File: src/rtl/ip_rx_hdr_check.sv
// ip_rx_hdr_check: IPv4 receive header parser with checksum, version/length and destination checks
//
// Parameters
//   LOCAL_IP  : station IPv4 address compared against the destination field
//   CHECK_DST : 1 = destination must equal LOCAL_IP, 0 = accept any destination
// Ports
//   Clk, Reset_n        : rising-edge clock, synchronous active-low reset
//   in_data/in_valid    : header byte stream, network order; gaps allowed
//   in_sof              : marks byte 0 (ver/hdr_len), qualified by in_valid
//   hdr_done            : one-cycle pulse when a header has been evaluated
//   hdr_ok/err_code     : verdict and reasons {dst mismatch, bad ver/len, bad checksum}
//   ver ... dst_ip      : captured header fields
module ip_rx_hdr_check #(
    parameter logic [31:0] LOCAL_IP  = 32'hC0A8_0002,
    parameter int          CHECK_DST = 1
) (
    input  logic        Clk,
    input  logic        Reset_n,
    input  logic [7:0]  in_data,
    input  logic        in_valid,
    input  logic        in_sof,
    output logic        hdr_done,
    output logic        hdr_ok,
    output logic [2:0]  err_code,
    output logic [3:0]  ver,
    output logic [3:0]  hdr_len,
    output logic [7:0]  tos,
    output logic [15:0] total_len,
    output logic [15:0] id,
    output logic [15:0] offset,
    output logic [7:0]  ttl,
    output logic [7:0]  protocol,
    output logic [31:0] src_ip,
    output logic [31:0] dst_ip
);
    typedef enum logic [2:0] {IDLE, HDR, FOLD1, FOLD2, DONE} state_t;

    state_t      state, nxt;
    logic [5:0]  cnt;
    logic [7:0]  hi;
    logic [20:0] acc;
    logic [16:0] sum;
    logic        cks_ok;
    logic        bad;
    logic        sof;
    logic        bad0;
    logic        last;
    logic [5:0]  last_idx;
    logic [2:0]  verdict;

    always_comb begin
        sof      = in_valid && in_sof;
        bad0     = (in_data[7:4] != 4'd4) || (in_data[3:0] < 4'd5);
        last_idx = {hdr_len, 2'b00} - 6'd1;
        last     = in_valid && (cnt == last_idx);
        // a malformed byte 0 means no checksum or destination was ever seen
        verdict  = bad ? 3'b010 : {(CHECK_DST != 0) && (dst_ip != LOCAL_IP), 1'b0, ~cks_ok};
        nxt      = state;
        case (state)
            IDLE:    nxt = IDLE;
            HDR:     nxt = last ? FOLD1 : HDR;
            FOLD1:   nxt = FOLD2;
            FOLD2:   nxt = DONE;
            DONE:    nxt = IDLE;
            default: nxt = IDLE;
        endcase
        // a start-of-frame always restarts capture from that byte
        if (sof) nxt = bad0 ? DONE : HDR;
    end

    always_ff @(posedge Clk) begin
        if (!Reset_n) begin
            state     <= IDLE;
            cnt       <= 6'd0;
            hi        <= 8'd0;
            acc       <= 21'd0;
            sum       <= 17'd0;
            cks_ok    <= 1'b0;
            bad       <= 1'b0;
            hdr_done  <= 1'b0;
            hdr_ok    <= 1'b0;
            err_code  <= 3'd0;
            ver       <= 4'd0;
            hdr_len   <= 4'd0;
            tos       <= 8'd0;
            total_len <= 16'd0;
            id        <= 16'd0;
            offset    <= 16'd0;
            ttl       <= 8'd0;
            protocol  <= 8'd0;
            src_ip    <= 32'd0;
            dst_ip    <= 32'd0;
        end else begin
            state    <= nxt;
            hdr_done <= state == DONE;
            if (state == DONE) begin
                hdr_ok   <= verdict == 3'b000;
                err_code <= verdict;
            end
            if (state == FOLD1) sum <= {1'b0, acc[15:0]} + {12'd0, acc[20:16]};
            // second fold cannot carry: a carry out of FOLD1 leaves sum[15:0] tiny
            if (state == FOLD2) cks_ok <= (sum[15:0] + {15'd0, sum[16]}) == 16'hFFFF;
            if (sof) begin
                ver     <= in_data[7:4];
                hdr_len <= in_data[3:0];
                bad     <= bad0;
                cnt     <= 6'd1;
                hi      <= in_data;
                acc     <= 21'd0;
            end else if (in_valid && state == HDR) begin
                cnt <= cnt + 6'd1;
                if (cnt[0]) acc <= acc + {5'd0, hi, in_data};
                else        hi  <= in_data;
                case (cnt)
                    6'd1:                      tos       <= in_data;
                    6'd2, 6'd3:                total_len <= {total_len[7:0], in_data};
                    6'd4, 6'd5:                id        <= {id[7:0], in_data};
                    6'd6, 6'd7:                offset    <= {offset[7:0], in_data};
                    6'd8:                      ttl       <= in_data;
                    6'd9:                      protocol  <= in_data;
                    6'd12, 6'd13, 6'd14, 6'd15: src_ip   <= {src_ip[23:0], in_data};
                    6'd16, 6'd17, 6'd18, 6'd19: dst_ip   <= {dst_ip[23:0], in_data};
                    default: ;
                endcase
            end
        end
    end
endmodule

File: config.mk
export PLATFORM = asap7
export DESIGN_NAME = ip_rx_hdr_check
export DESIGN_NICKNAME = d
export VERILOG_FILES = /design/src/rtl/ip_rx_hdr_check.sv
export SDC_FILE = /design/constraint.sdc
export NUM_CORES = 1
export LEC_CHECK = 0
export ABC_CLOCK_PERIOD_IN_PS = 540
export BUFFER_PORTS_ARGS = -buffer_cell BUFx2_ASAP7_75t_R
export CORE_UTILIZATION = 40
export CORNER = TC
export CTS_BUF_LIST = BUFx4_ASAP7_75t_R
export DETAILED_ROUTE_END_ITERATION = 7
export PLACE_DENSITY = 0.66
export SKIP_LAST_GASP = 1
export SLEW_MARGIN = 20
export SYNTH_ARGS = -nofsm -noshare
export SYNTH_HDL_FRONTEND = slang
export SYNTH_SLANG_ARGS = --single-unit
File: constraint.sdc
# times in ps, capacitances in fF
create_clock -name Clk -period 540 [get_ports Clk]
set_input_delay 54 -clock Clk [delete_from_list [all_inputs] [get_ports Clk]]
set_output_delay 54 -clock Clk [all_outputs]
set_load 1 [all_outputs]
==> results of run 1 <==
==> layer usage <==
metal / share of wire (%) / vias to the layer above
M7: 0 / -
M6: 0 / 0
M5: 3.0 / 0
M4: 9.9 / 115
M3: 43 / 532
M2: 44 / 5790
M1: - / 4147
==> kinds of logic (layout without fill, tap and decap cells) <==
logic type / count (synthesis) / in the layout / share of synthesized area, %
simple gates: 355 / 355 / 21.8
buf+inv: 286 / 426 / 10.8
compound gates: 281 / 281 / 21.9
flops: 206 / 206 / 40.5
xor+xnor: 33 / 33 / 3.58
fa+ha+maj: 14 / 14 / 1.44
==> report_power, final <==
part / leakage (nW) / total, W / internal (W) / switching, W
clock: 6.99 / 0.000351 / 0.000186 / 0.000165
sequential: 45.2 / 0.000462 / 0.000457 / 0.00000535
combinational: 114 / 0.0000459 / 0.0000177 / 0.0000282
total: 166 / 0.000859 / 0.000660 / 0.000199
==> cells in the mapped netlist, drive strengths merged <==
library cell,number
AO22,2
OAI21,22
AND4,16
AND3,31
XOR2,13
OA31,3
NOR3,2
AOI22,1
AOI211,6
BUF,87
MAJ,10
OR4,13
OR5,7
NAND3,4
NOR2,14
XNOR2,20
OA21,21
AOI21,2
OR3,30
AO211,1
INV,199
AO21,39
OAI22,2
NAND2,174
AND5,5
OA211,171
OR2,23
DFFHQN,206
AND2,36
AOI221,2
FA,4
AO32,8
AO221,1
==> final timing paths <==
path               from           end  slack (ps)
max            state[0]    src_ip[28]         126
min          in_data[0]  total_len[0]          17
max reg2reg    state[0]    src_ip[28]         126
min reg2reg     sum[11]       sum[11]          69
==> registers in the layout, summed over array words and instances, names as in the netlist <==
register and cells:
hdr_ok 1, hi 8, hdr_done 1, cks_ok 1
sum 17, ttl 8, err_code 3, state 3
dst_ip 32, hdr_len 4, protocol 8, offset 16
tos 8, cnt 6, bad 1, src_ip 32
ver 4, acc 21, id 16, total_len 16
==> worst register-to-register path, stage by stage (launching register included) <==
cell and delay (ps):
DFFHQNx1 67, INVx2 17, AND4x1 63, INVx2 22, OR4x1 47, OR3x1 75, BUFx3 60, NAND2x1 22
OA211x2 28
==> per-stage QoR <==
stage	std cells	power (W)
final	1455	0.000859
after global routing	1455	0.000882
after detailed placement	1393	0.000524
after global placement	1393	0.000523
after CTS	1454	0.000863
after floorplan	1175	0.000516
==> final cells by class <==
type / count / area (sq um) / area share (%)
clock inverters: 5 / 0.321 / 0.196
inverters: 199 / 8.73 / 5.34
well taps: 140 / 4.08 / 2.49
repair buffers: 166 / 12.6 / 7.67
multi-input cells: 683 / 72.2 / 44.1
clock buffers: 56 / 5.72 / 3.49
flip-flops and latches: 206 / 60.1 / 36.7
==> impl_metrics.toml, run 1 <==
[logic_synthesis]
yosysWarnings = 1
netlist.area_leader.share_pct = 40.5
syn_nets = 1191
syn_area_per_cell_sq_um = 0.126
yosys-top-cells-area = "DFFHQNx1 (41%), OA211x2 (13%), NAND2x1 (10%)"
syn_inst = 1175
synth.distinct_cells = 39
synth.largest_area_cell = "DFFHQNx1"
synth-seq-cells = 206
seq_area_frac_synth_pct = 40.5
syn_area_sq_um = 148

[worst_setup_path]
critPathMaxFanout = 19
critPathLaunchType = "register"
crit_path_frequent_cell = "INVx2"
cp.arrival_ps = 492
cp.required_ps = 618
path_depth = 8
crit_family = "simple AND/OR/NAND/NOR gates"
worstSetupPathType = "reg2reg"
crit_path_cell_trace = "INVx2 > AND4x1 > INVx2 > OR4x1 > OR3x1 > BUFx3 > NAND2x1 > OA211x2"
path_buf_inv = 3
cp-end-kind = "register"
ff2ff_path_depth = 8
cpMaxStageDelayCell = "OR3x1"
critPathMaxStageDelay_ps = 75

[global_route]
grt_max_degree = 95
grt_pass1_vias = 9429
grt_usage_pct = 8.09
use_m4_pct = 3.11
grt.overflow.total = 0
m3_usage_pct = 14.2
use_m2_pct = 20.6
busiest_layer = "M2"
grt_pass1_wl_microns = 4850

[die]
rows = 70
die_area_sq_um = 451
dieHeight_microns = 21.2
start_util_pct = 40.9
pin_count = 161
die-width_microns = 21.2
coreArea_sq_um = 362

[sta]
rsz0062_at_grt = "false"
tns_ps = 0
fmax_ghz = 2.41
drv_slew = 0
worst_slew_pin_slew_ps = 214
max_slew_margin_pct = 33.1
worst_hold_slack_ps = 17.2
finalWorstSetupSlack_ps = 126
setup_viol = 0
period_share_pct = 76.7
hold_violations = 0
period_minus_slack_ps = 414
clock_skew_ps = 7.18

[finish]
fillers = 1781
finish.instance_area_sq_um = 164
n_antenna_cell = 0
syn2layout_area_growth_pct = 10.4
final_cell_mix = "DFFHQNx1 (206), INVx1 (197), NAND2x1 (174)"
num-nets-final = 1310
layout_commonest_cell = "DFFHQNx1"
final_layout_size_suffix_gt1_share_pct = 40.2
final_util_pct = 45.2

[routing]
drc = 0
post_drt_wl_per_cell_microns = 2.16
route.layer.m2.wl_microns = 1390
first_pass_iters = 4
drt-initial-drc-count = 271
vias = 10584
routed_via_density = 7.27
drt-total-wl_microns = 3140
m4_length_microns = 312
wl_m3_microns = 1340
ant_nets = 0

[clock_tree]
cts_buffers = 38
path_clk_slew_ps = 18
htree_levels = 2
cts_root_buf = "BUFx4"
insertion_delay_ps = 93
clockBufferDepth = 3
clkSinkCount = 206
postCtsHoldBufs = 0
post-cts-setup-buffers = 0
ctsResizeCount = 0
cts_tree = "done"

[place]
placed_area_sq_um = 157
place.gp.congestion = 0.565
dp.final_hpwl_microns = 2120
portBuffers = 160
post-place-ws_ps = 117

[outcome]
status = "finished clean"

[power_and_ir_drop]
p_leak_nw = 166
power_density_mw_per_mm2 = 5250
worst_ir_drop_vdd_mv = 1.33

[hold_path]
hp-class = "in2reg"
min_path_cells = 2

[run]
drv_cap = 0
No activity file was read; power rests on OpenSTA's default activity.
==> run 2, diff against run 1 <==
ABC_CLOCK_PERIOD_IN_PS = 410   (was 540)
clock period = 410 ps   (was 540 ps; I/O delays follow)
==> impl_metrics.toml, run 2 (synthesis gave the netlist of run 1 again) <==
[sta]
rsz0062_at_grt = "false"
setup_viol = 0
worst_slew_pin_slew_ps = 169
hold_violations = 0
period_minus_slack_ps = 396
clock_skew_ps = 7.05
fmax_ghz = 2.53
max_slew_margin_pct = 47.3
worst_hold_slack_ps = 9.19
drv_slew = 0
tns_ps = 0
period_share_pct = 96.6

[finish]
largestRegisters = "dst_ip x32, src_ip x32, acc x21"
num-nets-final = 1327
layout_commonest_cell = "DFFHQNx1"
final_cell_mix = "DFFHQNx1 (206), INVx1 (197), NAND2x1 (174)"
final_util_pct = 45.3
syn2layout_area_growth_pct = 10.8
final_layout_size_suffix_gt1_share_pct = 40.7
n_antenna_cell = 0

[clock_tree]
clockBufferDepth = 3
path_clk_slew_ps = 17
post-cts-setup-buffers = 0
htree_levels = 2
cts_root_buf = "BUFx4"
postCtsHoldBufs = 4
insertion_delay_ps = 92
ctsResizeCount = 0
cts_buffers = 37
clkSinkCount = 206
cts_tree = "done"

[routing]
drt-initial-drc-count = 288
route.layer.m2.wl_microns = 1320
post_drt_wl_per_cell_microns = 2.17
drt-total-wl_microns = 3180
ant_nets = 0
vias = 10731
routed_via_density = 7.32
first_pass_iters = 4
wl_m3_microns = 1410
m4_length_microns = 335
drc = 0

[power_and_ir_drop]
finalPower_w = 0.00110
p_leak_nw = 168
worst_ir_drop_vdd_mv = 1.93
power_density_mw_per_mm2 = 6670

[hold_path]
hp-class = "in2reg"

[worst_setup_path]
worstSetupPathType = "reg2reg"
critPathLaunchType = "register"
critPathMaxFanout = 7
cp-end-kind = "register"
cp.required_ps = 489
cp.arrival_ps = 475

[global_route]
grt_max_degree = 88
grt_usage_pct = 8.19
grt.overflow.total = 0
grt_pass1_vias = 9366
grt_pass1_wl_microns = 4870

[place]
place.gp.congestion = 0.570
dp.final_hpwl_microns = 2220
portBuffers = 160

[die]
coreArea_sq_um = 362
dieHeight_microns = 21.2
die_area_sq_um = 451
rows = 70
die-width_microns = 21.2
start_util_pct = 40.9
pin_count = 161

[outcome]
status = "finished clean"

[run]
drv_cap = 0
## run 2: changes by cell type in the layout (fill, tap and decap cells not counted)
| cell | change |
|---|---|
| BUFx6f | +1 |
| BUFx4 | -7 |
| BUFx16f | -1 |
| BUFx3 | +14 |
| INVx3 | -2 |
| BUFx2 | +4 |
| INVx2 | +2 |
## run 2: power breakdown
part	internal [W]	switching, W
sequential	0.000601	0.00000706
clock	0.000215	0.000211
combinational	0.0000242	0.0000377
## run 2: worst max-delay path, cell delays in order (launching register included)
cell	delay, ps
DFFHQNx1	62
INVx1	29
FAx1	52
NOR2x1	22
MAJx2	37
OA211x2	42
OA21x2	31
AO21x1	42
NAND3x1	34
AND3x2	32
## run 2: worst paths after layout
path | start | endpoint | slack, ps | cells after the start
max | acc[1] | acc[16] | 14 | 9
min | Reset_n | sum[10] | 9 | 3
max reg2reg | acc[1] | acc[16] | 14 | 9
min reg2reg | acc[17] | acc[17] | 67 | 1
## run 2: final cells by class
| type | count | area [sq um] |
|---|---|---|
| Multi-Input combinational cell | 683 | 72.2 |
| Sequential cell | 206 | 60.1 |
| Tap cell | 140 | 4.08 |
| Clock buffer | 49 | 5.00 |
| Timing Repair Buffer | 184 | 13.9 |
| Inverter | 199 | 8.73 |
| Clock inverter | 5 | 0.292 |
| Fill cell | 1859 | 198 |
## run 2: routing by layer
metal	GRT usage [%]	vias up	share of wire (%)
M6	0	0	0
M2	20.3	5803	42
M1	-	4177	-
M5	2.25	0	3.5
M7	0	-	0
M4	3.06	124	11
M3	14.7	627	44
## run 2: per-stage QoR
stage          instances  instance area (sq um)  worst slack [ps]
2_1_floorplan       1175                    148              27.6
3_3_place_gp        1408                    159              19.6
3_5_place_dp        1408                    159              13.3
4_1_cts             1466                    164              17.9
5_1_grt             1466                    164              2.01
6_report            1466                    164              14.1
==> run 3, diff against run 2 <==
ABC_CLOCK_PERIOD_IN_PS = 390   (was 410)
clock period = 390 ps   (was 410 ps; I/O delays follow)
==> impl_metrics.toml, run 3 (synthesis gave the netlist of run 1 again) <==
[routing]
first_pass_iters = 4
wl_m3_microns = 1420
drt-total-wl_microns = 3220
routed_via_density = 7.21
route.layer.m2.wl_microns = 1350
m4_length_microns = 346
vias = 10717
drt-initial-drc-count = 331
post_drt_wl_per_cell_microns = 2.17
ant_nets = 0
drc = 0

[die]
pin_count = 161
dieHeight_microns = 21.2
rows = 70
coreArea_sq_um = 362
start_util_pct = 40.9
die_area_sq_um = 451
die-width_microns = 21.2

[clock_tree]
htree_levels = 2
cts_buffers = 38
cts_root_buf = "BUFx4"
cts_tree = "done"
path_clk_slew_ps = 20
insertion_delay_ps = 95
clockBufferDepth = 3
clkSinkCount = 206

[outcome]
status = "finished clean"

[finish]
final_cell_mix = "DFFHQNx1 (206), INVx1 (197), NAND2x1 (174)"
n_antenna_cell = 0
final_cell_count_no_fill = 1486
final_layout_size_suffix_gt1_share_pct = 41.6
syn2layout_area_growth_pct = 12.1
num-nets-final = 1341
largestRegisters = "dst_ip x32, src_ip x32, acc x21"
layout_commonest_cell = "DFFHQNx1"

[place]
portBuffers = 160
placed_cells = 1419
dp.final_hpwl_microns = 2240
place.gp.congestion = 0.579

[worst_setup_path]
cp-startpoint = "acc[0]"
ff2ff_setup_slack_ps = 12
r2r-start = "acc[0]"
cpMaxStageDelayCell = "DFFHQNx1"
critPathMaxStageDelay_ps = 61
r2r_end = "acc[18]"
critPathLaunchType = "register"
worstSetupPathType = "reg2reg"
cp-end-kind = "register"
endpoint = "acc[18]"
cp.arrival_ps = 459
path_depth = 11
cp.required_ps = 471
ff2ff_path_depth = 11
critPathMaxFanout = 6
path_buf_inv = 2
crit_family = "compound AO/OA/AOI/OAI gates"
crit_path_cell_trace = "INVx1 > AND2x2 > FAx1 > NOR2x1 > MAJx2 > OA211x2 > OA21x2 > AO21x1 > BUFx3 > AOI211x1 > OR2x2"

[power_and_ir_drop]
worst_ir_drop_vdd_mv = 1.74
power_density_mw_per_mm2 = 7170
p_leak_nw = 171

[sta]
worst_slew_pin_slew_ps = 240
fmax_ghz = 2.65
worst_hold_slack_ps = 7.08
period_minus_slack_ps = 378
max_slew_margin_pct = 25.1
clock_skew_ps = 6.45
drv_slew = 0
hold_violations = 0
setup_viol = 0
period_share_pct = 96.8

[hold_path]
hp-class = "in2reg"
min_path_cells = 3

[global_route]
grt.overflow.total = 0
grt_usage_pct = 8.33
grt_max_degree = 115
grt_pass1_vias = 9596
grt_pass1_wl_microns = 4960

[run]
drv_cap = 0
-- run 3: per-layer routing --
layer	GRT usage [%]	vias up	part of all wire, %
M7	0	-	0
M6	0	0	0
M5	2.19	0	3.3
M4	3.07	123	11
M3	14.9	595	44
M2	20.8	5790	42
M1	-	4209	-
-- run 3: how the worst min path moves through the flow --
| stage | startpoint | to |
|---|---|---|
| after floorplan | in_data[0] | acc[0] |
| after CTS | in_data[2] | hdr_len[2] |
| after global routing | in_data[7] | id[7] |
| after global placement | acc[17] | acc[17] |
| final | in_data[7] | offset[7] |
| after detailed placement | acc[17] | acc[17] |
-- run 3: final cells by class --
class                      instances  area (sq um)
timing repair buffer             197          15.1
inverter                         199          8.73
clock inverter                     6         0.423
tap                              140          4.08
clock buffer                      55          5.61
sequential                       206          60.1
fill                            1835           196
multi-input combinational        683          72.2
-- run 3: worst reg2reg max path, delay by kind of cell (launching register included) --
family / cells / stage delay [ps]
fa+ha+maj: 2 / 78
buf+inv: 2 / 42
flops: 1 / 61
compound gates: 4 / 115
simple gates: 3 / 70
-- run 3: repair_timing --
item | CTS | global route
hold endpoints to repair | 11 | 0
resized for setup | 0 | 0
setup endpoints to repair | 0 | 2
setup buffers | 0 | 1
hold buffers | 5 | 0
-- run 3: where the power goes --
group           total, W  switching (W)  internal, W  leakage (nW)
clock           0.000485       0.000231     0.000254          7.00
combinational  0.0000669      0.0000403    0.0000265           119
sequential      0.000640     0.00000736     0.000632          45.2
total            0.00119       0.000279     0.000913           171
-- run 3: metrics by stage --
step	TNS, ps	util (%)	power, W	setup slack [ps]	area (sq um)
floorplan	0	-	0.000714	7.57	148
global placement	0	44.1	0.000728	16.7	160
detailed placement	0	44.1	0.000728	12.4	160
CTS	0	45.8	0.00120	11.7	166
global route	-0.0824	45.9	0.00122	-0.0824	166
finish	0	45.9	0.00119	12.5	166
